===== config.mk =====
export PLATFORM = ihp-sg13g2
export DESIGN_NAME = victim_cache_ctrl_flat
export DESIGN_NICKNAME = d
export VERILOG_FILES = /design/src/rtl/victim_cache_pkg.sv /design/src/rtl/victim_cache_ctrl_if.sv /design/src/rtl/victim_cache_ctrl.sv /design/src/flat_wrapper.sv
export SDC_FILE = /design/constraint.sdc
export NUM_CORES = 1
export LEC_CHECK = 0
export ABC_CLOCK_PERIOD_IN_PS = 1400
export BUFFER_PORTS_ARGS = -buffer_cell sg13g2_buf_2
export CORE_UTILIZATION = 40
export DETAILED_ROUTE_END_ITERATION = 10
export PLACE_DENSITY = 0.7
export SLEW_MARGIN = 0
export SYNTH_ARGS = -nofsm -noshare
export SYNTH_HDL_FRONTEND = slang
export SYNTH_SLANG_ARGS = --single-unit

===== constraint.sdc =====
create_clock -name clk -period 1.4 [get_ports clk]
set_input_delay 0.07 -clock clk [delete_from_list [all_inputs] [get_ports clk]]
set_output_delay 0.07 -clock clk [all_outputs]
set_load 0.03 [all_outputs]

===== src/rtl/victim_cache_pkg.sv =====
// rtl/victim_cache_pkg.sv - shared defaults, opcode and controller state types for the victim cache
package victim_cache_pkg;

  localparam int TAG_WIDTH_DEF = 4;
  localparam int NUM_WAYS_DEF  = 4;

  typedef enum logic {
    OP_LOOKUP = 1'b0,
    OP_INSERT = 1'b1
  } vc_op_e;

  typedef enum logic [3:0] {
    IDLE,
    LKP,
    LKP_CHK,
    INV,
    RD,
    RD_CHK,
    WB,
    WR,
    DTY,
    RESP
  } vc_state_e;

endpackage


===== src/rtl/victim_cache_ctrl_if.sv =====
// rtl/victim_cache_ctrl_if.sv - request/response and writeback handshakes of the victim cache controller
interface victim_cache_ctrl_if #(
  parameter int TAG_WIDTH = 4,
  parameter int NUM_WAYS  = 4
);
  localparam int WAY_W = $clog2(NUM_WAYS);

  logic                 req_valid;
  logic                 req_ready;
  logic                 req_op;
  logic [TAG_WIDTH-1:0] req_tag;
  logic                 req_dirty;

  logic                 resp_valid;
  logic                 resp_hit;
  logic [WAY_W-1:0]     resp_way;

  logic                 wb_valid;
  logic [TAG_WIDTH-1:0] wb_tag;
  logic                 wb_ready;

  // Requester / writeback sink side.
  modport master (
    output req_valid, req_op, req_tag, req_dirty, wb_ready,
    input  req_ready, resp_valid, resp_hit, resp_way, wb_valid, wb_tag
  );

  // Controller side.
  modport slave (
    input  req_valid, req_op, req_tag, req_dirty, wb_ready,
    output req_ready, resp_valid, resp_hit, resp_way, wb_valid, wb_tag
  );

endinterface


===== src/rtl/victim_cache_ctrl.sv =====
// rtl/victim_cache_ctrl.sv - victim cache controller sequencing lookups and round-robin inserts
module victim_cache_ctrl
  import victim_cache_pkg::*;
#(
  parameter int TAG_WIDTH = TAG_WIDTH_DEF,
  parameter int NUM_WAYS  = NUM_WAYS_DEF,
  localparam int WAY_W    = $clog2(NUM_WAYS)
) (
  input  logic                 clk,
  input  logic                 rst,
  victim_cache_ctrl_if.slave   bus,
  output logic                 ts_write_en,
  output logic                 ts_read_en,
  output logic                 ts_lookup_en,
  output logic                 ts_valid_clear,
  output logic                 ts_dirty_set,
  output logic                 ts_dirty_clear,
  output logic [TAG_WIDTH-1:0] ts_tag,
  output logic [WAY_W-1:0]     ts_way,
  input  logic                 ts_hit,
  input  logic [WAY_W-1:0]     ts_hit_way,
  input  logic                 ts_valid_read,
  input  logic                 ts_dirty_read,
  input  logic [TAG_WIDTH-1:0] ts_tag_read
);

  vc_state_e            state, state_n;
  logic [TAG_WIDTH-1:0] tag_q;
  logic                 dirty_q;
  logic [WAY_W-1:0]     hit_way_q;
  logic [WAY_W-1:0]     rr_ptr;

  always_ff @(posedge clk or posedge rst) begin
    if (rst) begin
      state        <= IDLE;
      tag_q        <= '0;
      dirty_q      <= 1'b0;
      hit_way_q    <= '0;
      rr_ptr       <= '0;
      bus.resp_hit <= 1'b0;
      bus.resp_way <= '0;
      bus.wb_tag   <= '0;
    end else begin
      state <= state_n;
      if (state == IDLE && bus.req_valid) begin
        tag_q   <= bus.req_tag;
        dirty_q <= bus.req_dirty;
      end
      if (state == LKP_CHK) begin
        hit_way_q <= ts_hit_way;
        if (!ts_hit) begin
          bus.resp_hit <= 1'b0;
          bus.resp_way <= '0;
        end
      end
      if (state == INV) begin
        bus.resp_hit <= 1'b1;
        bus.resp_way <= hit_way_q;
      end
      // Capture the victim tag once so it stays stable however long the sink stalls.
      if (state == RD_CHK && ts_valid_read && ts_dirty_read) begin
        bus.wb_tag <= ts_tag_read;
      end
      if (state == DTY) begin
        bus.resp_hit <= 1'b0;
        bus.resp_way <= rr_ptr;
        rr_ptr       <= rr_ptr + WAY_W'(1);
      end
    end
  end

  always_comb begin
    state_n        = state;
    bus.req_ready  = 1'b0;
    bus.resp_valid = 1'b0;
    bus.wb_valid   = 1'b0;
    ts_write_en    = 1'b0;
    ts_read_en     = 1'b0;
    ts_lookup_en   = 1'b0;
    ts_valid_clear = 1'b0;
    ts_dirty_set   = 1'b0;
    ts_dirty_clear = 1'b0;
    ts_tag         = '0;
    ts_way         = '0;
    case (state)
      IDLE: begin
        bus.req_ready = 1'b1;
        if (bus.req_valid) begin
          state_n = (vc_op_e'(bus.req_op) == OP_INSERT) ? RD : LKP;
        end
      end
      LKP: begin
        ts_lookup_en = 1'b1;
        ts_tag       = tag_q;
        state_n      = LKP_CHK;
      end
      LKP_CHK: state_n = ts_hit ? INV : RESP;
      // A hit moves the line back into L1, so the victim copy is dropped.
      INV: begin
        ts_valid_clear = 1'b1;
        ts_way         = hit_way_q;
        state_n        = RESP;
      end
      RD: begin
        ts_read_en = 1'b1;
        ts_way     = rr_ptr;
        state_n    = RD_CHK;
      end
      RD_CHK: state_n = (ts_valid_read && ts_dirty_read) ? WB : WR;
      WB: begin
        bus.wb_valid = 1'b1;
        if (bus.wb_ready) begin
          state_n = WR;
        end
      end
      WR: begin
        ts_write_en = 1'b1;
        ts_tag      = tag_q;
        ts_way      = rr_ptr;
        state_n     = DTY;
      end
      DTY: begin
        ts_dirty_set   = dirty_q;
        ts_dirty_clear = !dirty_q;
        ts_way         = rr_ptr;
        state_n        = RESP;
      end
      RESP: begin
        bus.resp_valid = 1'b1;
        state_n        = IDLE;
      end
      default: state_n = IDLE;
    endcase
  end

endmodule


===== src/flat_wrapper.sv =====
// flat-port wrapper written by rule: the top's interface ports become plain ports
module victim_cache_ctrl_flat import victim_cache_pkg::*;
#(
  parameter int TAG_WIDTH = TAG_WIDTH_DEF,
  parameter int NUM_WAYS  = NUM_WAYS_DEF,
  localparam int WAY_W    = $clog2(NUM_WAYS)
)
  (clk, rst, ts_write_en, ts_read_en, ts_lookup_en, ts_valid_clear, ts_dirty_set, ts_dirty_clear, ts_tag, ts_way, ts_hit, ts_hit_way, ts_valid_read, ts_dirty_read, ts_tag_read, bus_req_valid, bus_req_op, bus_req_tag, bus_req_dirty, bus_wb_ready, bus_req_ready, bus_resp_valid, bus_resp_hit, bus_resp_way, bus_wb_valid, bus_wb_tag);
  victim_cache_ctrl_if #(.TAG_WIDTH(TAG_WIDTH), .NUM_WAYS(NUM_WAYS)) bus_i ();
  input  logic clk;
  input  logic rst;
  output logic ts_write_en;
  output logic ts_read_en;
  output logic ts_lookup_en;
  output logic ts_valid_clear;
  output logic ts_dirty_set;
  output logic ts_dirty_clear;
  output logic [TAG_WIDTH-1:0] ts_tag;
  output logic [WAY_W-1:0] ts_way;
  input  logic ts_hit;
  input  logic [WAY_W-1:0] ts_hit_way;
  input  logic ts_valid_read;
  input  logic ts_dirty_read;
  input  logic [TAG_WIDTH-1:0] ts_tag_read;
  input wire logic [$bits(bus_i.req_valid)-1:0] bus_req_valid;
  input wire logic [$bits(bus_i.req_op)-1:0] bus_req_op;
  input wire logic [$bits(bus_i.req_tag)-1:0] bus_req_tag;
  input wire logic [$bits(bus_i.req_dirty)-1:0] bus_req_dirty;
  input wire logic [$bits(bus_i.wb_ready)-1:0] bus_wb_ready;
  output wire logic [$bits(bus_i.req_ready)-1:0] bus_req_ready;
  output wire logic [$bits(bus_i.resp_valid)-1:0] bus_resp_valid;
  output wire logic [$bits(bus_i.resp_hit)-1:0] bus_resp_hit;
  output wire logic [$bits(bus_i.resp_way)-1:0] bus_resp_way;
  output wire logic [$bits(bus_i.wb_valid)-1:0] bus_wb_valid;
  output wire logic [$bits(bus_i.wb_tag)-1:0] bus_wb_tag;
  assign bus_i.req_valid = bus_req_valid;
  assign bus_i.req_op = bus_req_op;
  assign bus_i.req_tag = bus_req_tag;
  assign bus_i.req_dirty = bus_req_dirty;
  assign bus_i.wb_ready = bus_wb_ready;
  assign bus_req_ready = bus_i.req_ready;
  assign bus_resp_valid = bus_i.resp_valid;
  assign bus_resp_hit = bus_i.resp_hit;
  assign bus_resp_way = bus_i.resp_way;
  assign bus_wb_valid = bus_i.wb_valid;
  assign bus_wb_tag = bus_i.wb_tag;
  victim_cache_ctrl #(.TAG_WIDTH(TAG_WIDTH), .NUM_WAYS(NUM_WAYS)) u_core (.clk(clk), .rst(rst), .bus(bus_i), .ts_write_en(ts_write_en), .ts_read_en(ts_read_en), .ts_lookup_en(ts_lookup_en), .ts_valid_clear(ts_valid_clear), .ts_dirty_set(ts_dirty_set), .ts_dirty_clear(ts_dirty_clear), .ts_tag(ts_tag), .ts_way(ts_way), .ts_hit(ts_hit), .ts_hit_way(ts_hit_way), .ts_valid_read(ts_valid_read), .ts_dirty_read(ts_dirty_read), .ts_tag_read(ts_tag_read));
endmodule

Word level (Yosys, flattened, before mapping)
Index checks and enable logic that the tools add are counted.
Widths: inputs -> output; s select.
- bits in registers: 20
- bits in writable memories: 0
- bits of input ports: 19
- memories: 0
- bits in latches: 0
- memory bits (read-only): 0
- word-level logic and storage cells: 58
- output and inout bits: 22
- $lt $le $gt $ge: 0
- add/sub/neg operators: 1
- divide/modulo/power cells: 0
- multiplexer cells: 25
- bitwise logic cells: 0
- eq/ne operators: 12
- multipliers: 0
- reduce and logical (&&, ||, !) cells: 12
- shift-type cells: 0
- operators with widths (cell ; count):
    $pmux 4 s8 ; 1
    $eq 4x3->1 const B ; 4
    $mux 4 ; 4
    $mux 1 ; 14
    $eq 4x2->1 const B ; 2
    $eq 4x4->1 const B ; 2
    $mux 2 ; 4
    $eq 4x1->1 const B ; 1
    $logic_and 1x1->1 ; 4
    $logic_not 4->1 ; 1
    $ne 2x2->1 const B ; 2
    $pmux 2 s2 ; 1
    $reduce_and 2->1 ; 2
    $reduce_or 2->1 ; 2
    $mux 3 ; 1
    $ne 3x1->1 const B ; 1
    $reduce_bool 3->1 ; 1
    $reduce_or 3->1 ; 1
    $add 2x1->2 const B ; 1
    $logic_not 1->1 ; 1

Depth between registers and ports, before layout
Gate-level depths: netlist of run 1.
- depth in word-level cells: 4
- gate-level depth with buffers: 6
- gate-level depth less buffers: 4

Worst setup path after synthesis of run 1
No wires, ideal clock.
- path kind: flip-flop to flip-flop
- start point: reg u_core.state[2]
- end point: reg u_core.state[3]
- period minus slack after synthesis: 0.993 ns
- arrival time: 0.875 ns
- cell stages (with the launch flop): 5
- path slack: 0.407 ns
- cell sequence: dfrbpq_1 buf_1 nand2_1 nor2_1 or2_1
- cells in the longest elaborated chain, start to end: 3
- elaborated cells on any way between the ends: 14
- those cells by class: eq/ne: 10; mux: 1; reduce/logical: 3
- RTL lines (what ; RTL line ; RTL):
    from (decl) ; victim_cache_ctrl.sv:27 ; vc_state_e state, state_n;
    from (signal assigned) ; victim_cache_ctrl.sv:44 ; state <= state_n;
    $eq 4x4->1 (tied with other cells) ; victim_cache_ctrl.sv:85 ; case (state)
    $reduce_or 2->1 (no line) or $ne 2x2->1 (tied branches) ; - ;
    $pmux 4 s8 or $reduce_and 2->1 (tied branches) ; - ;
Parallel ways exist; a longest one is shown, timed or not.
A chain may end at the register's enable or synchronous reset.

Final worst setup path of run 1
- start point: reg u_core.state[1]
- end point: out ts_way[0]
- cells in the longest elaborated chain, start to end: 3
- elaborated cells on any way between the ends: 6
- those cells by class: eq/ne: 4; mux: 1; reduce/logical: 1
- RTL lines (what ; RTL line ; RTL):
    $eq 4x3->1 or $eq 4x4->1 (tied branches) ; victim_cache_ctrl.sv:85 ;
    $reduce_or 3->1 (no line) ; - ;
    $pmux 2 s2 * ; victim_cache_ctrl.sv:85 ;
    to (decl) ; flat_wrapper.sv:19 ; output logic [WAY_W-1:0] ts_way;
Every way passes the cells marked *; elsewhere a longest branch is shown, timed or not.

==> flow_results.org, run 1 <==
** Synthesis
- Of all cell types, the one taking the most synthesized area is dfrbpq_1.
- Number of warning messages in the yosys log :: 1
- Synthesis produced a netlist whose cell count is 108.
- Most used DFF post-synth :: dfrbpq_1
- Part of the Yosys area used for sequential elements :: 49.5%
- A synthesized cell averages 18.3 um2.
- By count the netlist is led by dfrbpq_1 (20), mux2_1 (12), and2_1 (11).
- After synthesis the netlist holds a flip-flop and latch count of 20.
- The number of different library cells used by synthesis comes to 30.
- Post-synth top area share :: 49.5%
- In this run the cell area of the synthesized design comes to slightly below 2000 um2.
- In the post-synthesis netlist, the biggest area contributors are dfrbpq_1 (49%), mux2_1 (11%), and2_1 (5.0%).
- Library cell with the highest instance count after synthesis :: dfrbpq_1
- Synthesis produced a netlist with a net count of 127.

** Place
- Cell count after placement :: between 150 and 200
- The congestion estimate from routability-driven global placement came to slightly below 0.5.
- Setup slack after placement :: 0.366 ns
- Dpl hpwl :: ~3400 um
- Once placement finished, the instance area stood at 2300 um2.
- The count of buffers added on input and output ports is 40.

** Timing
- Unrepaired setup endpoints after global routing :: no
- Slew at the pin closest to its max-slew limit :: 0.218 ns
- Setup slack on the critical path of the routed design comes to approximately 0.15 ns.
- The total count of max-transition violations in the final report was 0.
- Measured against its own limit, the worst slew margin works out to between 90% and 100%.
- # setup viols final :: 0
- Clk_skew :: 0.00357 ns
- Fin Setup TNS :: 0 ns
- The final hold violation count was 0.
- The number of max-fanout violations in the final report was 0.
- Share of the cycle needed by the critical path after routing :: between 80% and 90%
- Counting I/O delays and the setup requirement, the final critical path takes 1.25 ns.
- Maximum achievable frequency :: 0.800 GHz

** Worst hold path
- Start point of the worst min-delay path :: ts_hit_way[1]
- The tightest min-delay check is of the input pin to register type.

** Worst setup path
- Data arrival, critical path :: roughly 1.2 ns
- Setup crit end kind :: output pin
- Critical path origin :: u_core.state[1]
- Maximum net fanout on the critical path :: 8
- Data required time at the worst endpoint :: 1.33 ns
- Crit Reg-Reg Startpoint :: u_core.state[0]
- Start-to-end type of the worst setup path :: register to output pin
- Critical path launch point type :: register

** Route
- Remaining antenna violation count after routing :: 0
- The detailed router finished its first iteration with approximately 120 violations.
- After detailed routing, the average wire length per cell comes to between 20 and 30 um.
- Number of remaining DRC errors :: 0
- For this block, the routed nets add up to 4130 um of wire.
- Post-DR vias/cell :: 5.69
- Initial DRT Pass Iterations :: 4
- Total vias in the final route :: ~900

** Die
- During tapcell insertion the tool placed 0 well taps.
- 41 I/O pins were placed.
- Floorplan die area :: 11100 um2
- Vertical die dimension :: 105 um
- Cell Rows :: 18
- Once the floorplan was initialized, standard cells occupied 41.6% of the core.
- Die Span X :: 105 um
- Area of the core :: 4770 um2

** Cells and area
- Number of non-filler instances in the completed layout :: between 150 and 200
- The repair_antennas step left the layout with diodes totalling 0.
- Compared with the post-synthesis result, the final layout area differs by 19.9%.
- In the final layout, the share of cells above drive strength 1 is about a third.
- Total non-filler cell area in the finished layout :: 2380 um2
- Number of nets in the final layout :: approximately 180

** Global route
- Global routing usage summed across all routing layers :: under 10%
- For this run the aggregate overflow at the end of global routing stands at 0.
- Global-route wire length before repair :: 6600 um
- Antenna violations before repair :: 0
- Vias in the first global route :: between 900 and 1000
- Entering global routing, the biggest net connects 9 pins.

** Clock tree
- Deepest clock path buffer count :: 2
- # clock sinks :: 20
- Hold repair after CTS inserted 0 buffers.
- Cell at the root of the clock tree :: buf_4
- The number of clock buffers added by TritonCTS is 5.
- After clock tree synthesis, the setup repair step added 0 buffers.
- The H-tree was split into 2 levels.
- Clk pin slew, worst setup/hold paths :: 0.04 ns
- Post-CTS repair changed the size of 0 cells.
- TritonCTS clock tree :: built
- Insertion delay of the later-clocked pin in the worst-skew pair :: about 0.19 ns

** Flow run
- Max capacitance violation total :: 0

** Pwr
- Power density of the placed cells :: between 1000 and 1500 nW/um2
- In this run the static leakage power is 161 nW.
- IR analysis of the VDD net gives a maximum drop of around 4.6 mV.

** Run status
- Status :: finished clean
[power by group]
part,switching (mW),internal [mW]
registers,0.111,1.15
clock network,0.124,0.131
logic,0.617,0.470
[area by class of cell]
class,instances,area (um2)
clock buffer,5,72.6
sequential,20,980
timing repair buffer,48,421
multi-input combinational,77,869
fill,288,2390
inverter,6,32.7
[through the flow]
| step | power (mW) | utilization, % | hold WS [ns] |
|---|---|---|---|
| 6_report | 2.61 | 49.8 | 0.0760 |
| 5_1_grt | 2.78 | 49.8 | 0.0693 |
| 3_5_place_dp | 2.37 | 48.3 | 0.264 |
| 4_1_cts | 2.63 | 49.8 | 0.0706 |
| 3_3_place_gp | 2.34 | 48.3 | 0.264 |
| 2_1_floorplan | 2.09 | - | 0.199 |
[layer usage]
metal | share of wire [%] | track usage [%] | routed length, um
Metal2 | 53 | 14.6 | 2190
Metal5 | 0 | 0 | 0
Metal3 | 44 | 8.41 | 1800
Metal4 | 3.5 | 0.177 | 146
[critical path, cell delays in order, from the launching register on]
cell and delay, ns:
dfrbpq_1 0.20, buf_1 0.17, nor2b_1 0.20, nand3_1 0.11, and2_1 0.09, o21ai_1 0.08, buf_2 0.13
[logic make-up after synthesis]
| family | count (synthesis) | share of synthesized area (%) |
|---|---|---|
| flops | 20 | 49.5 |
| mux | 12 | 11.0 |
| xor+xnor | 2 | 1.47 |
| compound gates | 18 | 9.70 |
| buf+inv | 11 | 6.69 |
| simple gates | 45 | 21.7 |
[cells in the final DEF, fill, tap and decap left out]
cell      count
nor3_2        2
or2_1         1
buf_1         8
nand3_1       2
nand2_1       5
nand4_1       2
nand2b_1      4
and2_2        1
dfrbpq_1     20
o21ai_1       6
and2_1       11
mux2_1       12
a21oi_1       3
nor4_1        1
nand2b_2      2
a21o_1        5
xnor2_1       1
nor2_1        4
a221oi_1      1
buf_2        40
a22oi_1       3
nor2b_1       4
nor2_2        2
inv_1         6
xor2_1        1
nand2_2       1
nor3_1        3
buf_4         5
[flip-flops by register name (all words and copies together) (netlist names)]
name / count
u_core.tag_q: 4
u_core.hit_way_q: 2
u_core.bus.resp_hit: 1
u_core.bus.resp_way: 2
u_core.bus.wb_tag: 4
u_core.rr_ptr: 2
u_core.dirty_q: 1
u_core.state: 4
[path summary, 6_finish.rpt]
path | to | slack (ns) | cells past startpoint
max | ts_way[0] | 0.15 | 6
min | u_core.hit_way_q[1] | 0.08 | 2
max reg2reg | u_core.rr_ptr[1] | 0.37 | 5
min reg2reg | u_core.bus.resp_way[0] | 0.31 | 2
max in group asynchronous | u_core.bus.wb_tag[1] | 0.85 | 3
min in group asynchronous | u_core.rr_ptr[0] | 0.26 | 2
No activity file was read; power rests on OpenSTA's default activity.
==> run 2: changes to the inputs <==
Settings changed: ABC_CLOCK_PERIOD_IN_PS 1400 to 1210.
Clock period 1.4 ns to 1.21 ns, I/O delays scaled along.
==> flow_results.org, run 2 (synthesis gave the netlist of run 1 again) <==
** Worst setup path
- The required arrival time at the worst endpoint was 1.15 ns (-0.18 ns).
- Critical Path Slowest Stage Cell :: dfrbpq_2
- The worst setup path is launched from a register.
- The startpoint identified for the worst register-to-register timing path is u_core.state[3].
- The number of cells on the worst reg-to-reg path is 4 (-1).
- Traced cell by cell, the critical path runs through buf_4 > nor2b_1 > and2_2 > buf_1 > nor2b_1 > buf_2.
- Slack of the worst reg-to-reg path :: 0.25 ns (-0.12 ns)
- The worst setup path is captured at an output pin.
- Cell repeated most along the worst path :: nor2b_1
- The largest stage delay on the critical path is 0.21 ns (about the same).
- The largest fanout on the critical path is 8 (unchanged).
- Start-to-end type of the worst setup path :: register to output pin
- The worst register-to-register path ends at u_core.bus.wb_tag[1].
- The data arrival time of the worst path is 1.07 ns (-0.11 ns).

** Timing
- # setup viols final :: 0 (unchanged)
- Worst rel slew slack :: 91.4% (about the same)
- The total negative slack for setup checks came to 0 ns (unchanged).
- The final critical path takes up between 90% and 100% of the cycle.
- The number of max-fanout violations in the final report was 0 (unchanged).
- Min Hold Slack :: 0.0655 ns (-0.0104 ns)
- The final hold violation count was 0 (unchanged).
- Setup repair after global routing could not meet its margin everywhere.
- The total count of max-transition violations in the final report was 0 (unchanged).
- The worst path in the final design needs a cycle of between 1 and 1.5 ns, including I/O delays and setup.
- Worst setup slack after layout :: 0.0788 ns (-0.0716 ns)
- Slew at the pin closest to its max-slew limit :: 0.216 ns (-0.00199 ns)
- The clock skew after layout was 0.00472 ns (+0.00115 ns).
- Maximum achievable frequency :: 0.884 GHz

** Die
- The core region area was 4770 um2 (unchanged).
- Cell Rows :: 18 (unchanged)
- Vertical die dimension :: 105 um (unchanged)
- The number of top-level pins came to 41 (unchanged).
- The die span in x is 105 um (unchanged).
- The effective utilization at floorplan is 41.6% (unchanged).
- The floorplan die area came to 11100 um2 (unchanged).
- The well tap count came to 0 (unchanged).

** Pwr
- The share of power burned in the clock network is 9.6% (-0.2 points).
- Net switching power of the design :: 0.991 mW (+16%)
- Switching fraction of total power :: 32.3% (-0.37 points)
- Part of the power in registers :: 49.0% (+0.5 points)
- Cell-internal power :: 2.07 mW (+18%)
- The total leakage power came to 156 nW (-2.6%).
- Power density of the placed cells :: 1260 nW/um2 (+15%)
- Peak supply drop :: 14.7 mV (+220%)
- The share of total power in combinational logic is 41.4% (-0.3 points).

** Cells and area
- The largest registers in the layout are u_core.bus.wb_tag: 4 flops, u_core.state: 4 flops, u_core.tag_q: 4 flops.
- Antenna diode instance count :: 0 (unchanged)
- Layout Area Growth over Synthesis :: 22.5%
- Total non-filler cell area in the finished layout :: 2430 um2 (+2.2%)
- Number of nets in the final layout :: 181 (+2.3%)
- Most frequent cells in the layout :: buf_2 (41), dfrbpq_1 (17), mux2_1 (12), and2_1 (10), buf_1 (9)
- The number of standard cells in the final layout excluding fillers is 160 (+2.6%).
- The library cell used most frequently in the layout, excluding fill and tap cells, is buf_2.
- Share of final-layout standard cells stronger than drive strength 1 :: 37.5% (+3.5 points)

** Clock tree
- Deepest level of the CTS H-tree :: 2 (unchanged)
- Deepest clock path buffer count :: 2 (unchanged)
- Number of CTS-inserted buffers :: 5 (unchanged)
- # clock sinks :: 20 (unchanged)
- Insertion delay of the later-clocked pin in the worst-skew pair :: 0.19 ns (about the same)
- The tree is rooted in a buf_4.
- The clock-pin slew on the worst setup and hold paths is 0.04 ns (about the same).
- Number of hold-repair buffers added at the cts stage :: 0 (unchanged)
- TritonCTS clock tree :: built

** Route
- Initial DRT Pass Iterations :: 4 (unchanged)
- The routed length per instance is 25.8 um (-2.7%).
- The via density per instance was 5.76 (+1.2%).
- Initial drt markers :: 81 (-33%)
- Total vias in the final route :: 921 (+3.8%)
- Overall routed net length :: 4120 um (-0.19%)
- Remaining antenna violation count after routing :: 0 (unchanged)
- Number of remaining DRC errors :: 0 (unchanged)

** Global route
- The pin count of the biggest net entering global routing is 9 (unchanged).
- Global routing usage summed across all routing layers :: 5.56% (-0.038 points)
- Vias in the first global route :: 987 (+0.30%)
- Total overflow reported by the global router :: 0 (unchanged)
- Antenna violations before repair :: 0 (unchanged)
- The wire length of the first global-routing pass is 6530 um (-1.1%).

** Place
- The placed instance area came to 2300 um2 (-0.31%).
- The worst setup slack after placement was 0.193 ns (-0.173 ns).
- The total placed cells including tap cells was 150 (-0.66%).
- The final RePlAce weighted congestion came to 0.510 (+5.0%).
- Dpl hpwl :: 3330 um (-1.5%)
- IO Port Bufs :: 40 (unchanged)

** Worst hold path
- For hold timing, the worst endpoint is u_core.bus.wb_tag[0].
- The startpoint identified for the worst hold timing path is ts_tag_read[0].
- Kind of path behind the tightest hold check :: input pin to register
- The number of cells on the worst hold path came to 2 (unchanged).

** Run status
- Status :: finished clean

** Flow run
- The max capacitance violation total is 0 (unchanged).
==> run 2: cell count changes in the layout (fill, tap and decap cells not counted) <==
| cell | change |
|---|---|
| buf_4 | +2 |
| and2_2 | +1 |
| dfrbpq_1 | -3 |
| dfrbpq_2 | +3 |
| buf_1 | +1 |
| buf_2 | +1 |
| and2_1 | -1 |
==> run 2: per-layer routing <==
| layer | wire length, um | global-route usage, % | share of wire [%] |
|---|---|---|---|
| Metal2 | 2160 | 14.1 | 52 |
| Metal3 | 1890 | 8.78 | 46 |
| Metal4 | 71 | 0 | 1.7 |
| Metal5 | 0 | 0 | 0 |
==> run 2: area by class of cell <==
class,count,area (um2)
Clock buffer,5,72.6
Fill cell,297,2340
Inverter,6,32.7
Multi-Input combinational cell,77,871
Sequential cell,20,985
Timing Repair Buffer,52,466
==> run 2: critical path: cells and delay by family (launching register included) <==
| kind | cells | cell delay [ns] |
|---|---|---|
| buffers and inverters | 3 | 0.33 |
| DFF | 1 | 0.21 |
| and+or+nand+nor | 3 | 0.35 |
==> run 2: worst max-delay path by stage <==
stage	start	endpoint	slack, ns
2_1_floorplan	u_core.state[2]	u_core.state[3]	0.22
3_3_place_gp	u_core.state[0]	ts_way[0]	0.23
3_5_place_dp	u_core.state[0]	ts_way[0]	0.19
4_1_cts	u_core.state[1]	ts_way[0]	0.03
5_1_grt	u_core.state[2]	ts_way[0]	-0.001
6_report	u_core.state[0]	ts_dirty_clear	0.08
==> run 2: what timing repair did <==
item | CTS | global route
endpoints found under the hold margin | 0 | 0
gates resized for setup | 2 | 7
pin swaps | 0 | 0
setup buffers | 0 | 5
endpoints found under the setup margin | 1 | 6
==> run 2: power groups by stage <==
stage	Combinational, mW	Clock (mW)	Sequential [mW]
floorplan	0.877	0	1.55
global placement	1.22	0	1.49
detailed placement	1.23	0	1.50
CTS	1.24	0.303	1.49
global route	1.39	0.333	1.54
finish	1.27	0.294	1.50
==> run 2: metrics by stage <==
step	power (mW)	utilization, %
global placement	2.71	48.1
global route	3.26	50.9
CTS	3.04	49.7
detailed placement	2.73	48.1
floorplan	2.42	-
finish	3.06	50.9
